--- src/rtl/decoder_xotr_01xxx11_seq_if.sv ---
// Bus bundle between the XOTR prefix logic / memory side and the sequenced 01xxx11x decoder.
interface decoder_xotr_01xxx11_seq_if #(
  parameter int unsigned PHASE_W = 5
);
  logic               start;
  logic [7:0]         opcode;
  logic               flush;
  logic               mem_ready;
  logic               busy;
  logic [PHASE_W-1:0] phase;
  logic [1:0]         im;
  logic               ld_i_a;
  logic               ld_r_a;
  logic               ld_a_i;
  logic               ld_a_r;
  logic               rrd;
  logic               rld;
  logic               flag_wr;
  logic               mem_rd;
  logic               mem_wr;
  logic               done;
  logic               err;

  modport master (
    output start, opcode, flush, mem_ready,
    input  busy, phase, im, ld_i_a, ld_r_a, ld_a_i, ld_a_r,
           rrd, rld, flag_wr, mem_rd, mem_wr, done, err
  );

  modport slave (
    input  start, opcode, flush, mem_ready,
    output busy, phase, im, ld_i_a, ld_r_a, ld_a_i, ld_a_r,
           rrd, rld, flag_wr, mem_rd, mem_wr, done, err
  );
endinterface

--- src/rtl/decoder_xotr_01xxx11_seq.sv ---
// Sequenced ED-page 01xxx11x decoder: latches the opcode, walks EXEC/MRD/ALU/MWR/DONE
// and emits registered per-phase strobes, IM register, memory handshake and completion.
module decoder_xotr_01xxx11_seq #(
  parameter int unsigned PHASE_W    = 5,
  parameter int unsigned ALU_CYCLES = 4,
  parameter int unsigned WAIT_MAX   = 16,
  parameter int unsigned IM_RESET   = 0
) (
  input logic                         clk,
  input logic                         notReset,
  decoder_xotr_01xxx11_seq_if.slave   bus
);
  localparam int unsigned CNT_MAX = (WAIT_MAX > ALU_CYCLES) ? WAIT_MAX : ALU_CYCLES;
  localparam int unsigned CNT_W   = $clog2(CNT_MAX + 1);

  typedef enum logic [2:0] {S_IDLE, S_EXEC, S_MRD, S_ALU, S_MWR, S_DONE} state_e;
  typedef enum logic [2:0] {K_NOP, K_IM, K_LD_IA, K_LD_RA, K_LD_AI, K_LD_AR, K_RRD, K_RLD} kind_e;

  state_e             state;
  logic [7:0]         op_q;
  logic [PHASE_W-1:0] phase_q;
  logic [CNT_W-1:0]   cnt;
  logic [1:0]         im_q;
  logic busy_q, ld_i_a_q, ld_r_a_q, ld_a_i_q, ld_a_r_q, rrd_q, rld_q;
  logic flag_wr_q, mem_rd_q, mem_wr_q, done_q, err_q;

  function automatic kind_e decode(input logic [7:0] op);
    kind_e k;
    k = K_NOP;
    if (op[7:6] == 2'b01 && op[2:1] == 2'b11) begin
      if (!op[0]) k = K_IM;
      else begin
        case (op[5:3])
          3'd0:    k = K_LD_IA;
          3'd1:    k = K_LD_RA;
          3'd2:    k = K_LD_AI;
          3'd3:    k = K_LD_AR;
          3'd4:    k = K_RRD;
          3'd5:    k = K_RLD;
          default: k = K_NOP;
        endcase
      end
    end
    return k;
  endfunction

  function automatic logic [1:0] im_mode(input logic [7:0] op);
    case (op[4:3])
      2'b10:   return 2'd1;
      2'b11:   return 2'd2;
      default: return 2'd0;
    endcase
  endfunction

  function automatic logic [PHASE_W-1:0] sat_inc(input logic [PHASE_W-1:0] p);
    return (&p) ? p : p + PHASE_W'(1);
  endfunction

  kind_e start_kind, op_kind;
  assign start_kind = decode(bus.opcode);
  assign op_kind    = decode(op_q);

  // Outputs are computed for the state being entered, so every strobe is a flop.
  always_ff @(posedge clk or negedge notReset) begin
    if (!notReset) begin
      state     <= S_IDLE;
      op_q      <= '0;
      phase_q   <= '0;
      cnt       <= '0;
      im_q      <= 2'(IM_RESET);
      busy_q    <= 1'b0;
      ld_i_a_q  <= 1'b0;
      ld_r_a_q  <= 1'b0;
      ld_a_i_q  <= 1'b0;
      ld_a_r_q  <= 1'b0;
      rrd_q     <= 1'b0;
      rld_q     <= 1'b0;
      flag_wr_q <= 1'b0;
      mem_rd_q  <= 1'b0;
      mem_wr_q  <= 1'b0;
      done_q    <= 1'b0;
      err_q     <= 1'b0;
    end else begin
      ld_i_a_q  <= 1'b0;
      ld_r_a_q  <= 1'b0;
      ld_a_i_q  <= 1'b0;
      ld_a_r_q  <= 1'b0;
      rrd_q     <= 1'b0;
      rld_q     <= 1'b0;
      flag_wr_q <= 1'b0;
      mem_rd_q  <= 1'b0;
      mem_wr_q  <= 1'b0;
      done_q    <= 1'b0;
      err_q     <= 1'b0;
      if (bus.flush) begin
        state   <= S_IDLE;
        busy_q  <= 1'b0;
        phase_q <= '0;
        cnt     <= '0;
      end else begin
        case (state)
          S_IDLE, S_DONE: begin
            if (bus.start) begin
              state     <= S_EXEC;
              op_q      <= bus.opcode;
              busy_q    <= 1'b1;
              phase_q   <= '0;
              cnt       <= '0;
              ld_i_a_q  <= (start_kind == K_LD_IA);
              ld_r_a_q  <= (start_kind == K_LD_RA);
              ld_a_i_q  <= (start_kind == K_LD_AI);
              ld_a_r_q  <= (start_kind == K_LD_AR);
              flag_wr_q <= (start_kind == K_LD_AI) || (start_kind == K_LD_AR);
            end else begin
              state   <= S_IDLE;
              busy_q  <= 1'b0;
              phase_q <= '0;
            end
          end
          S_EXEC: begin
            phase_q <= sat_inc(phase_q);
            cnt     <= '0;
            if (op_kind == K_RRD || op_kind == K_RLD) begin
              state    <= S_MRD;
              mem_rd_q <= 1'b1;
            end else begin
              if (op_kind == K_IM) im_q <= im_mode(op_q);
              state  <= S_DONE;
              done_q <= 1'b1;
            end
          end
          S_MRD, S_MWR: begin
            if (bus.mem_ready) begin
              phase_q <= sat_inc(phase_q);
              cnt     <= '0;
              if (state == S_MRD) begin
                state     <= S_ALU;
                rrd_q     <= (op_kind == K_RRD);
                rld_q     <= (op_kind == K_RLD);
                flag_wr_q <= (ALU_CYCLES == 1);
              end else begin
                state  <= S_DONE;
                done_q <= 1'b1;
              end
            end else if (cnt == CNT_W'(WAIT_MAX - 1)) begin
              // Timeout: the err cycle is already IDLE.
              state   <= S_IDLE;
              busy_q  <= 1'b0;
              phase_q <= '0;
              cnt     <= '0;
              err_q   <= 1'b1;
            end else begin
              phase_q  <= sat_inc(phase_q);
              cnt      <= cnt + CNT_W'(1);
              mem_rd_q <= (state == S_MRD);
              mem_wr_q <= (state == S_MWR);
            end
          end
          S_ALU: begin
            phase_q <= sat_inc(phase_q);
            if (cnt == CNT_W'(ALU_CYCLES - 1)) begin
              state    <= S_MWR;
              cnt      <= '0;
              mem_wr_q <= 1'b1;
            end else begin
              cnt       <= cnt + CNT_W'(1);
              flag_wr_q <= (cnt + CNT_W'(1) == CNT_W'(ALU_CYCLES - 1));
            end
          end
          default: begin
            state   <= S_IDLE;
            busy_q  <= 1'b0;
            phase_q <= '0;
          end
        endcase
      end
    end
  end

  assign bus.busy    = busy_q;
  assign bus.phase   = phase_q;
  assign bus.im      = im_q;
  assign bus.ld_i_a  = ld_i_a_q;
  assign bus.ld_r_a  = ld_r_a_q;
  assign bus.ld_a_i  = ld_a_i_q;
  assign bus.ld_a_r  = ld_a_r_q;
  assign bus.rrd     = rrd_q;
  assign bus.rld     = rld_q;
  assign bus.flag_wr = flag_wr_q;
  assign bus.mem_rd  = mem_rd_q;
  assign bus.mem_wr  = mem_wr_q;
  assign bus.done    = done_q;
  assign bus.err     = err_q;
endmodule

--- src/flat_wrapper.sv ---
// flat-port wrapper written by rule: the top's interface ports become plain ports
module decoder_xotr_01xxx11_seq_flat 
#(
  parameter int unsigned PHASE_W    = 5,
  parameter int unsigned ALU_CYCLES = 4,
  parameter int unsigned WAIT_MAX   = 16,
  parameter int unsigned IM_RESET   = 0
)
  (clk, notReset, bus_start, bus_opcode, bus_flush, bus_mem_ready, bus_busy, bus_phase, bus_im, bus_ld_i_a, bus_ld_r_a, bus_ld_a_i, bus_ld_a_r, bus_rrd, bus_rld, bus_flag_wr, bus_mem_rd, bus_mem_wr, bus_done, bus_err);
  decoder_xotr_01xxx11_seq_if #(.PHASE_W(PHASE_W)) bus_i ();
  input logic clk;
  input logic notReset;
  input wire logic [$bits(bus_i.start)-1:0] bus_start;
  input wire logic [$bits(bus_i.opcode)-1:0] bus_opcode;
  input wire logic [$bits(bus_i.flush)-1:0] bus_flush;
  input wire logic [$bits(bus_i.mem_ready)-1:0] bus_mem_ready;
  output wire logic [$bits(bus_i.busy)-1:0] bus_busy;
  output wire logic [$bits(bus_i.phase)-1:0] bus_phase;
  output wire logic [$bits(bus_i.im)-1:0] bus_im;
  output wire logic [$bits(bus_i.ld_i_a)-1:0] bus_ld_i_a;
  output wire logic [$bits(bus_i.ld_r_a)-1:0] bus_ld_r_a;
  output wire logic [$bits(bus_i.ld_a_i)-1:0] bus_ld_a_i;
  output wire logic [$bits(bus_i.ld_a_r)-1:0] bus_ld_a_r;
  output wire logic [$bits(bus_i.rrd)-1:0] bus_rrd;
  output wire logic [$bits(bus_i.rld)-1:0] bus_rld;
  output wire logic [$bits(bus_i.flag_wr)-1:0] bus_flag_wr;
  output wire logic [$bits(bus_i.mem_rd)-1:0] bus_mem_rd;
  output wire logic [$bits(bus_i.mem_wr)-1:0] bus_mem_wr;
  output wire logic [$bits(bus_i.done)-1:0] bus_done;
  output wire logic [$bits(bus_i.err)-1:0] bus_err;
  assign bus_i.start = bus_start;
  assign bus_i.opcode = bus_opcode;
  assign bus_i.flush = bus_flush;
  assign bus_i.mem_ready = bus_mem_ready;
  assign bus_busy = bus_i.busy;
  assign bus_phase = bus_i.phase;
  assign bus_im = bus_i.im;
  assign bus_ld_i_a = bus_i.ld_i_a;
  assign bus_ld_r_a = bus_i.ld_r_a;
  assign bus_ld_a_i = bus_i.ld_a_i;
  assign bus_ld_a_r = bus_i.ld_a_r;
  assign bus_rrd = bus_i.rrd;
  assign bus_rld = bus_i.rld;
  assign bus_flag_wr = bus_i.flag_wr;
  assign bus_mem_rd = bus_i.mem_rd;
  assign bus_mem_wr = bus_i.mem_wr;
  assign bus_done = bus_i.done;
  assign bus_err = bus_i.err;
  decoder_xotr_01xxx11_seq #(.PHASE_W(PHASE_W), .ALU_CYCLES(ALU_CYCLES), .WAIT_MAX(WAIT_MAX), .IM_RESET(IM_RESET)) u_core (.clk(clk), .notReset(notReset), .bus(bus_i));
endmodule
--- config.mk ---
export PLATFORM = ihp-sg13g2
export DESIGN_NAME = decoder_xotr_01xxx11_seq_flat
export DESIGN_NICKNAME = d
export VERILOG_FILES = /design/src/rtl/decoder_xotr_01xxx11_seq_if.sv /design/src/rtl/decoder_xotr_01xxx11_seq.sv /design/src/flat_wrapper.sv
export SDC_FILE = /design/constraint.sdc
export NUM_CORES = 1
export LEC_CHECK = 0
export BUFFER_PORTS_ARGS = -buffer_cell sg13g2_buf_2
export CAP_MARGIN = 15
export CORE_MARGIN = 24
export CORE_UTILIZATION = 59
export DETAILED_ROUTE_END_ITERATION = 8
export PLACE_DENSITY = 0.86
export SETUP_SLACK_MARGIN = 0.05
export SLEW_MARGIN = 20
export SYNTH_ARGS = -nofsm -noshare
export SYNTH_HDL_FRONTEND = slang
export SYNTH_SLANG_ARGS = --single-unit
--- constraint.sdc ---
create_clock -name clk -period 3.1 [get_ports clk]
set_input_delay 0 -clock clk [delete_from_list [all_inputs] [get_ports clk]]
set_output_delay 0 -clock clk [all_outputs]
set_load 0.02 [all_outputs]
==> metrics.md, run 1 <==
| Metric | Value |
|---|---|
| Vias | `1506` |
| CTS tree | `done` |
| Period utilization | `47.1%` |
| Worst slack, placed | `1.89 ns` |
| Worst Slack Setup Final | `1.64 ns` |
| GR Util Metal4 | `0.199%` |
| TritonCTS buffer count | `9` |
| Fin area | `3680 um2` |
| Metal3 usage | `8.78%` |
| Max rail drop VDD | `between 2 and 2.5 mV` |
| Antenna cells | `0` |
| Drt total wl | `5.88 mm` |
| Total gr overflow | `0` |
| Gpl congestion | `0.552` |
| Slew margin rel. | `about nine tenths` |
| Yosys cell types | `25` |
| Area of the multi-input gates | `1240 um2` |
| Pin count of the biggest net entering global routing | `9` |
| Drc violations | `0` |
| Clock buffer depth | `2` |
| WL/cell | `25.1 um` |
| Synth Cell Area | `between 3000 and 4000 um2` |
| Layout cell share with drive strength beyond 1 | `roughly 18%` |
| Worst hold path class | `input pin to async pin` |
| I/O pin count | `32` |
| Crit path arrival time | `1.57 ns` |
| Most common cell after layout, fill and taps aside | `dfrbpq_1` |
| Max-Cap Viols | `0` |
| Fmax | `684 MHz` |
| Post-route insts no fill | `234` |
| Total Power | `1.28 mW` |
| Synth warnings | `1` |
| Fill count | `about 210` |
| Mean number of vias per cell | `6.44` |
| CTS root buf | `buf_4` |
| Crit end category | `flip-flop` |
| Cell Rows | `18` |
| CP peak stage delay | `0.40 ns` |
| Kind of start point of the critical path | `flip-flop` |
| Port-buffer cells | `31` |
| Crit Path Class | `flip-flop to flip-flop` |
| Register bit total from synthesis | `35` |
| PD cells | `between 300 and 400 nW/um2` |
| Drt pass-1 iters | `4` |
| Antenna violations before repair | `0` |
| Post-CTS Hold Fix Bufs | `10` |
| Final Max Slew Viols | `0` |
| First-pass GRT wire length | `~9.4 mm` |
| 1st-iter DRT viols | `130` |
| # H-tree levels | `3` |
| Tot GR Track Use | `6.09%` |
| Run status | `complete, no violations` |
| Hpwl dp | `around 4.4 mm` |
| Min Tclk post-route | `1.46 ns` |
| Net count, final | `244` |
| Clk sinks | `35` |
| Number of global-route vias before repair | `1503` |
| Postcts setup bufs | `0` |
| Crit-path cells | `xor2_1 > nor4_2 > nand4_1 > nor3_1 > dlygate4sd3_1` |
| P_leak | `97.5 nW` |
| GRT Metal2 Usage | `16.3%` |
| Slew at the pin closest to its max-slew limit | `0.290 ns` |
| Clock transition at path regs | `about 0.040 ns` |
| Syn_area_per_cell | `about 18 um2` |
| Syn_nets | `186` |
| Skew final | `between 0.007 and 0.008 ns` |
| Hold Vio Cnt, Final | `0` |
| Register area | `1710 um2` |
| Die area | `roughly 14000 um2` |
| GRT busiest layer | `Metal2` |
| Req. time, crit path | `roughly 3.2 ns` |
| Die H | `120 um` |
| Placed insts | `210` |
| Cells after Synth | `between 150 and 200` |
| Worst-Skew Late Latency | `0.23 ns` |
| TAP cells | `0` |
| Core area | `4870 um2` |
| Post_cts resized | `0` |
| Starting Density | `62.8%` |
| CP Max Fanout | `8` |
| RSZ-0062 raised after global routing | `no` |
| Most frequent cells in the layout | `dfrbpq_1, buf_2, inv_1` |
| Setup-failing EPs final | `0` |
| Sequential area share after synthesis | `56.1%` |
| Setup TNS | `0 ns` |
| Number of antenna-violating nets in the routed design | `0` |
| Dpl cell area | `between 3000 and 4000 um2` |
| Max-fanout violation count | `0` |
| Slowest library cell on the worst path | `dlygate4sd3_1` |
| Synth-to-layout area growth | `20.5%` |
| Die Width | `120 um` |
[worst max-delay path: cells and delay by family (launching register included)]
kind,cells,cell delay [ns]
buf+inv,1,0.40
simple gates,3,0.57
xor+xnor,1,0.12
flops,1,0.26
[where the power goes]
| part | total, mW | switching [mW] | internal (mW) |
|---|---|---|---|
| Sequential | 0.797 | 0.0533 | 0.744 |
| Combinational | 0.266 | 0.140 | 0.125 |
| Clock | 0.216 | 0.105 | 0.111 |
| Total | 1.28 | 0.299 | 0.981 |
[registers in the layout, summed over array words and instances (netlist names), 2 cells and up]
signal	cells
u_core.bus.im	2
u_core.bus.phase	5
u_core.cnt	5
u_core.op_q	8
u_core.state	3
[logic make-up after synthesis]
group / count (synthesis) / synth area share (%)
AO/OA/AOI/OAI: 32 / 9.86
AND/OR/NAND/NOR: 80 / 24.2
buffers and inverters: 15 / 3.44
multiplexers: 10 / 5.94
XOR/XNOR: 1 / 0.475
flip-flops: 35 / 56.1
[per-stage QoR]
stage | hold WS [ns] | utilization, %
floorplan | 0.0579 | -
global placement | 0.142 | 69.1
detailed placement | 0.149 | 69.1
CTS | 0.0161 | 75.7
global route | 0.000144 | 75.7
finish | 0.00786 | 75.7
[cells in the mapped netlist]
cell type	instances	area, um2
nor4_2	1	21.8
a21oi_1	15	136
nand2b_1	10	90.7
or2_1	3	27.2
nor2b_1	10	90.7
buf_1	1	7.26
buf_2	1	9.07
xor2_1	1	14.5
nor3_1	11	99.8
or4_1	3	43.5
a21o_1	1	12.7
nor2_1	15	109
nand2_1	11	79.8
o21ai_1	14	127
nand3_1	2	18.1
dfrbpq_1	35	1710
a22oi_1	1	10.8
nand4_1	3	32.7
a221oi_1	1	14.5
and4_1	4	58.1
and3_1	1	12.7
mux2_1	10	181
buf_8	1	23.6
and2_1	6	54.4
inv_1	12	65.3
[routing by layer]
layer   vias up  routed length [um]
Metal1      743                   -
Metal2      702                3010
Metal3       61                2590
Metal4        0                 289
Metal5        -                   0
[final cells by class]
type	instances	area share, %
timing repair buffer	50	13.8
clock buffer	9	3.55
sequential	35	46.6
inverter	12	1.77
multi-input combinational	123	33.5
clock inverter	5	0.739
[path summary, 6_finish.rpt]
path / cells after the start / startpoint / slack [ns] / end
setup / recovery: 5 / u_core.state[2] / 1.64 / u_core.bus.ld_r_a
hold / removal: 1 / notReset / 0.008 / u_core.bus.phase[2]
setup reg to reg: 5 / u_core.state[2] / 1.64 / u_core.bus.ld_r_a
hold reg to reg: 2 / u_core.bus.busy / 0.31 / u_core.bus.busy
max in group asynchronous: 3 / notReset / 2.55 / u_core.op_q[6]
min in group clk: 4 / bus_flush / 0.05 / u_core.bus.busy
(Power assumes the default switching activity.)
==> run 2, diff against run 1 <==
--- a/config.mk
+++ b/config.mk
@@ -8,9 +8,9 @@
 export BUFFER_PORTS_ARGS = -buffer_cell sg13g2_buf_2
 export CAP_MARGIN = 15
 export CORE_MARGIN = 24
-export CORE_UTILIZATION = 59
+export CORE_UTILIZATION = 55
 export DETAILED_ROUTE_END_ITERATION = 8
-export PLACE_DENSITY = 0.86
+export PLACE_DENSITY = 0.81
 export SETUP_SLACK_MARGIN = 0.05
 export SLEW_MARGIN = 20
 export SYNTH_ARGS = -nofsm -noshare
==> constraint.sdc (replaced) <==
create_clock -name clk -period 1.5 [get_ports clk]
set_input_delay 0 -clock clk [delete_from_list [all_inputs] [get_ports clk]]
set_output_delay 0 -clock clk [all_outputs]
set_load 0.02 [all_outputs]
==> metrics.md, run 2 (same netlist as run 1, synthesis figures left out) <==
| Metric | Value |
|---|---|
| # H-tree levels | `3 (unchanged)` |
| Worst slack, placed | `0.292 ns (-1.60 ns)` |
| Setup TNS | `0 ns (unchanged)` |
| Slew margin rel. | `87.4% (-1.0 points)` |
| TAP cells | `0 (unchanged)` |
| CTS root buf | `buf_4` |
| Die Width | `123 um (+2.1%)` |
| Max-fanout violation count | `0 (unchanged)` |
| RSZ-0062 raised after global routing | `no` |
| Run status | `complete, no violations` |
| Hpwl dp | `4.43 mm (+0.29%)` |
| Clock transition at path regs | `0.04 ns (about the same)` |
| Top reg by flops | `u_core.op_q` |
| Port-buffer cells | `31 (unchanged)` |
| Worst Slack Setup Final | `0.250 ns (-1.39 ns)` |
| Kind of start point of the critical path | `flip-flop` |
| Req. time, crit path | `1.60 ns (-1.61 ns)` |
| Drc violations | `0 (unchanged)` |
| Fmax | `800 MHz (+17%)` |
| Max rail drop VDD | `6.03 mV (+190%)` |
| CTS tree | `done` |
| Net Sw Power | `0.621 mW (+110%)` |
| I/O pin count | `32 (unchanged)` |
| Antenna violations before repair | `0 (unchanged)` |
| Clk sinks | `35 (unchanged)` |
| Crit path arrival time | `1.35 ns (-0.22 ns)` |
| Max reg flops | `8 (unchanged)` |
| Period utilization | `83.3% (+36 points)` |
| Synth-to-layout area growth | `20.1%` |
| Most common cell after layout, fill and taps aside | `dfrbpq_1` |
| Clock buffer depth | `2 (unchanged)` |
| Logic pwr share | `21.0% (+0.2 points)` |
| Min Tclk post-route | `1.25 ns (-0.211 ns)` |
| TritonCTS buffer count | `9 (unchanged)` |
| Pin count of the biggest net entering global routing | `9 (unchanged)` |
| Final Max Slew Viols | `0 (unchanged)` |
| Die area | `15000 um2 (+4.3%)` |
| WL/cell | `25.4 um (+0.97%)` |
| Hold Vio Cnt, Final | `0 (unchanged)` |
| Max-Cap Viols | `0 (unchanged)` |
| Total Power | `2.66 mW (+110%)` |
| Most frequent cells in the layout | `dfrbpq_1, buf_2, inv_1` |
| Vias | `1444 (-4.1%)` |
| Antenna cells | `0 (unchanged)` |
| Starting Density | `57.2% (-5.6 points)` |
| 1st-iter DRT viols | `88 (-32%)` |
| Tot GR Track Use | `5.69% (-0.40 points)` |
| Worst-Skew Late Latency | `0.22 ns (about the same)` |
| Gpl congestion | `0.517 (-6.3%)` |
| CP Max Fanout | `8 (unchanged)` |
| Hold Slack | `0.0290 ns (+0.0212 ns)` |
| Mean number of vias per cell | `6.17 (-4.1%)` |
| Drt total wl | `5.94 mm (+0.97%)` |
| Sequential Power Share | `62.1% (-0.2 points)` |
| First-pass GRT wire length | `9.66 mm (+2.8%)` |
| Drt pass-1 iters | `4 (unchanged)` |
| Slew at the pin closest to its max-slew limit | `0.315 ns (+0.0257 ns)` |
| Clk pwr share | `16.9% (about the same)` |
| P_leak | `127 nW (+30%)` |
| Core area | `5340 um2 (+9.8%)` |
| Number of global-route vias before repair | `1502 (-0.067%)` |
| Worst hold path class | `input pin to async pin` |
| Pint | `2.03 mW (+110%)` |
| Cell Rows | `19 (+1)` |
| Die H | `123 um (+2.1%)` |
| Layout cell share with drive strength beyond 1 | `18.8% (+1.3 points)` |
| Number of antenna-violating nets in the routed design | `0 (unchanged)` |
| Crit Path Class | `flip-flop to flip-flop` |
| Crit end category | `flip-flop` |
| Skew final | `0.00581 ns (-0.00159 ns)` |
| Total gr overflow | `0 (unchanged)` |
| Setup-failing EPs final | `0 (unchanged)` |
| Net count, final | `244 (unchanged)` |
| PD cells | `723 nW/um2 (+110%)` |
| Switching portion of total power | `23.4% (+0.052 points)` |
[run 2: cell types whose count changed in the layout (fill, tap and decap cells not counted), sizes merged]
| cell | change |
|---|---|
| buf | +2 |
| dlygate4sd3 | -2 |
[run 2: through the flow]
| step | std cells | cell area, um2 | utilization (%) |
|---|---|---|---|
| floorplan | 173 | 3060 | - |
| CTS | 233 | 3680 | 68.8 |
| global route | 234 | 3670 | 68.7 |
| detailed placement | 209 | 3360 | 62.8 |
| global placement | 209 | 3360 | 62.8 |
| finish | 234 | 3670 | 68.7 |
[run 2: area by class of cell]
class | instances | area (um2)
fillers | 252 | 1670
inverters | 12 | 65.3
flip-flops and latches | 35 | 1720
clock inverters | 5 | 27.2
multi-input cells | 123 | 1240
repair buffers | 50 | 495
clock buffers | 9 | 131
[run 2: power by group through the flow]
stage / sequential [mW] / combinational (mW) / clock, mW
final: 1.65 / 0.558 / 0.448
after global routing: 1.67 / 0.619 / 0.498
after CTS: 1.64 / 0.542 / 0.453
after detailed placement: 1.66 / 0.526 / 0
after global placement: 1.65 / 0.509 / 0
after floorplan: 1.66 / 0.367 / 0
[run 2: worst max-delay path, cell delays in order (launching register included)]
cell      delay, ns
dfrbpq_2       0.22
xor2_1         0.12
nor4_2         0.21
buf_1          0.13
buf_1          0.23
mux2_1         0.22
[run 2: routing by layer]
layer   wire length [um]  global-route usage, %
Metal5                 0                      0
Metal4               181                  0.300
Metal3              2430                   8.02
Metal2              3330                   15.3
[run 2: final timing paths]
path	start	end	slack, ns	depth (start not counted)
max in group asynchronous	notReset	u_core.bus.mem_rd	1.04	3
min reg2reg	u_core.bus.busy	u_core.bus.busy	0.30	2
max reg2reg	u_core.state[2]	u_core.op_q[2]	0.25	5
min in group clk	bus_mem_ready	u_core.bus.err	0.04	4
max	u_core.state[2]	u_core.op_q[2]	0.25	5
min	notReset	u_core.op_q[5]	0.03	1
[run 2: repair_timing]
action                                  4_1_cts  5_1_grt
gates resized for setup                       0        1
hold buffers                                 10        0
setup buffers                                 0        3
hold endpoints to repair                     11        0
endpoints found under the setup margin        0        2
==> run 3, diff against run 2 <==
--- a/config.mk
+++ b/config.mk
@@ -8,9 +8,9 @@
 export BUFFER_PORTS_ARGS = -buffer_cell sg13g2_buf_2
 export CAP_MARGIN = 15
 export CORE_MARGIN = 24
-export CORE_UTILIZATION = 55
+export CORE_UTILIZATION = 50
 export DETAILED_ROUTE_END_ITERATION = 8
-export PLACE_DENSITY = 0.81
+export PLACE_DENSITY = 0.77
 export SETUP_SLACK_MARGIN = 0.05
 export SLEW_MARGIN = 20
 export SYNTH_ARGS = -nofsm -noshare
==> constraint.sdc (replaced) <==
create_clock -name clk -period 1.1 [get_ports clk]
set_input_delay 0 -clock clk [delete_from_list [all_inputs] [get_ports clk]]
set_output_delay 0 -clock clk [all_outputs]
set_load 0.02 [all_outputs]
==> metrics.md, run 3 (same netlist as run 1, synthesis figures left out) <==
| Metric | Value |
|---|---|
| Run status | `complete, no violations` |
| CTS root buf | `buf_4` |
| Die Width | `126 um (+3.0%)` |
| Clock transition at path regs | `0.05 ns (about the same)` |
| Register area | `1730 um2 (+0.53%)` |
| Mean number of vias per cell | `6.14 (-0.50%)` |
| Period utilization | `97.0% (+14 points)` |
| PD cells | `987 nW/um2 (+37%)` |
| Worst hold path class | `input pin to flip-flop` |
| Most frequent cells in the layout | `buf_2, dfrbpq_1, buf_1` |
| Cell depth of the worst flop-to-flop path | `6 (+1)` |
| Fmax | `937 MHz (+17%)` |
| GRT Metal2 Usage | `14.6% (-0.69 points)` |
| GRT busiest layer | `Metal2` |
| Final Max Slew Viols | `0 (unchanged)` |
| Area of the multi-input gates | `1270 um2 (+2.5%)` |
| Reg-to-Reg Start | `u_core.state[2]` |
| # H-tree levels | `3 (unchanged)` |
| Crit end category | `flip-flop` |
| Reg2reg end | `u_core.cnt[3]` |
| Slew margin rel. | `90.6% (+3.2 points)` |
| Req. time, crit path | `1.20 ns (-0.40 ns)` |
| Total gr overflow | `0 (unchanged)` |
| Max rail drop VDD | `7.61 mV (+26%)` |
| Number of antenna-violating nets in the routed design | `0 (unchanged)` |
| Hpwl dp | `4.41 mm (-0.43%)` |
| Pin count of the biggest net entering global routing | `9 (unchanged)` |
| Worst Slack Setup Final | `0.0325 ns (-0.217 ns)` |
| First-pass GRT wire length | `9.60 mm (-0.67%)` |
| Post-route insts no fill | `250 (+6.8%)` |
| 1st-iter DRT viols | `74 (-16%)` |
| Crit Path Class | `flip-flop to flip-flop` |
| WL/cell | `24.9 um (-1.8%)` |
| Crit path arrival time | `1.16 ns (-0.19 ns)` |
| CTS tree | `done` |
| Drc violations | `0 (unchanged)` |
| Slew at the pin closest to its max-slew limit | `0.235 ns (-0.0799 ns)` |
| Drt total wl | `6.23 mm (+4.9%)` |
| Max reg flops | `8 (unchanged)` |
| Setup-failing EPs final | `0 (unchanged)` |
| I/O pin count | `32 (unchanged)` |
| Die area | `15900 um2 (+6.0%)` |
| Layout cell share with drive strength beyond 1 | `23.6% (+4.8 points)` |
| Number of global-route vias before repair | `1543 (+2.7%)` |
| Setup TNS | `0 ns (unchanged)` |
| FF-to-FF setup slack | `0.03 ns (-0.22 ns)` |
| Total Power | `3.81 mW (+43%)` |
| RSZ-0062 raised after global routing | `yes` |
| Most common cell after layout, fill and taps aside | `buf_2` |
| Synth-to-layout area growth | `26.2%` |
| Max-fanout violation count | `0 (unchanged)` |
| Vias | `1535 (+6.3%)` |
| Die H | `126 um (+3.0%)` |
| Drt pass-1 iters | `4 (unchanged)` |
| Worst-Skew Late Latency | `0.23 ns (about the same)` |
| Max-Cap Viols | `0 (unchanged)` |
| Starting Density | `52.0% (-5.2 points)` |
| Hold Slack | `0.0562 ns (+0.0271 ns)` |
| Antenna cells | `0 (unchanged)` |
| Kind of start point of the critical path | `flip-flop` |
| Tot GR Track Use | `5.53% (-0.16 points)` |
| Metal3 usage | `8.05% (+0.022 points)` |
| Placed insts | `215 (+2.9%)` |
| Worst slack, placed | `0.0222 ns (-0.269 ns)` |
| Fill count | `274 (+8.7%)` |
| TAP cells | `0 (unchanged)` |
| Antenna violations before repair | `0 (unchanged)` |
| Clock buffer depth | `2 (unchanged)` |
| P_leak | `153 nW (+21%)` |
| Worst hold stages | `4` |
| Gpl congestion | `0.494 (-4.5%)` |
| Core area | `5880 um2 (+10%)` |
| Cell Rows | `20 (+1)` |
| CP Max Fanout | `6 (-2)` |
| Min Tclk post-route | `1.07 ns (-0.183 ns)` |
| Port-buffer cells | `31 (unchanged)` |
| Hold endpoint | `u_core.bus.err` |
| Hold path start | `bus_mem_ready` |
| Net count, final | `260 (+6.6%)` |
| Top reg by flops | `u_core.op_q` |
| Clk sinks | `35 (unchanged)` |
| GR Util Metal4 | `0.266% (-0.035 points)` |
| Skew final | `0.00960 ns (+0.00379 ns)` |
| Hold Vio Cnt, Final | `0 (unchanged)` |
| TritonCTS buffer count | `9 (unchanged)` |
run 3: power breakdown:
group | total (mW) | switching (mW) | internal [mW]
logic | 0.917 | 0.444 | 0.473
registers | 2.26 | 0.156 | 2.10
clock network | 0.629 | 0.316 | 0.313
run 3: worst max path at each step:
| stage | start | endpoint | slack, ns | cells after the start |
|---|---|---|---|---|
| 3_5_place_dp | u_core.state[0] | u_core.cnt[3] | 0.02 | 6 |
| 6_report | u_core.state[2] | u_core.cnt[3] | 0.03 | 6 |
| 5_1_grt | u_core.state[2] | u_core.cnt[3] | -0.03 | 6 |
| 3_3_place_gp | u_core.state[0] | u_core.cnt[3] | 0.05 | 6 |
| 2_1_floorplan | u_core.state[0] | u_core.bus.im[0] | 0.12 | 5 |
| 4_1_cts | u_core.state[1] | u_core.cnt[3] | 0.05 | 5 |
run 3: timing repair:
action,in CTS,in global routing
setup buffers,3,9
pin swaps,3,7
hold buffers,9,0
endpoints found under the setup margin,12,30
gates resized for setup,3,11
hold endpoints to repair,12,0
run 3: critical path, stage by stage, from the launching register on:
cell      delay [ns]
dfrbpq_2        0.22
buf_1           0.10
nor2b_1         0.15
a22oi_1         0.10
buf_2           0.12
or4_1           0.17
a21oi_1         0.08
run 3: per-stage QoR:
stage | instance area [um2] | util [%]
final | 3860 | 65.6
after global routing | 3860 | 65.6
after CTS | 3750 | 63.7
after detailed placement | 3410 | 58.1
after global placement | 3410 | 58.1
after floorplan | 3060 | -
run 3: final cells by class:
type,instances,area share (%)
inverter,12,1.69
timing repair buffer,66,16.6
clock buffer,9,3.39
multi-input combinational,123,32.8
sequential,35,44.8
clock inverter,5,0.706
run 3: routing by layer:
layer | routed length [um] | share of wire (%)
Metal2 | 3290 | 53
Metal3 | 2700 | 43
Metal4 | 239 | 3.8
Metal5 | 0 | 0
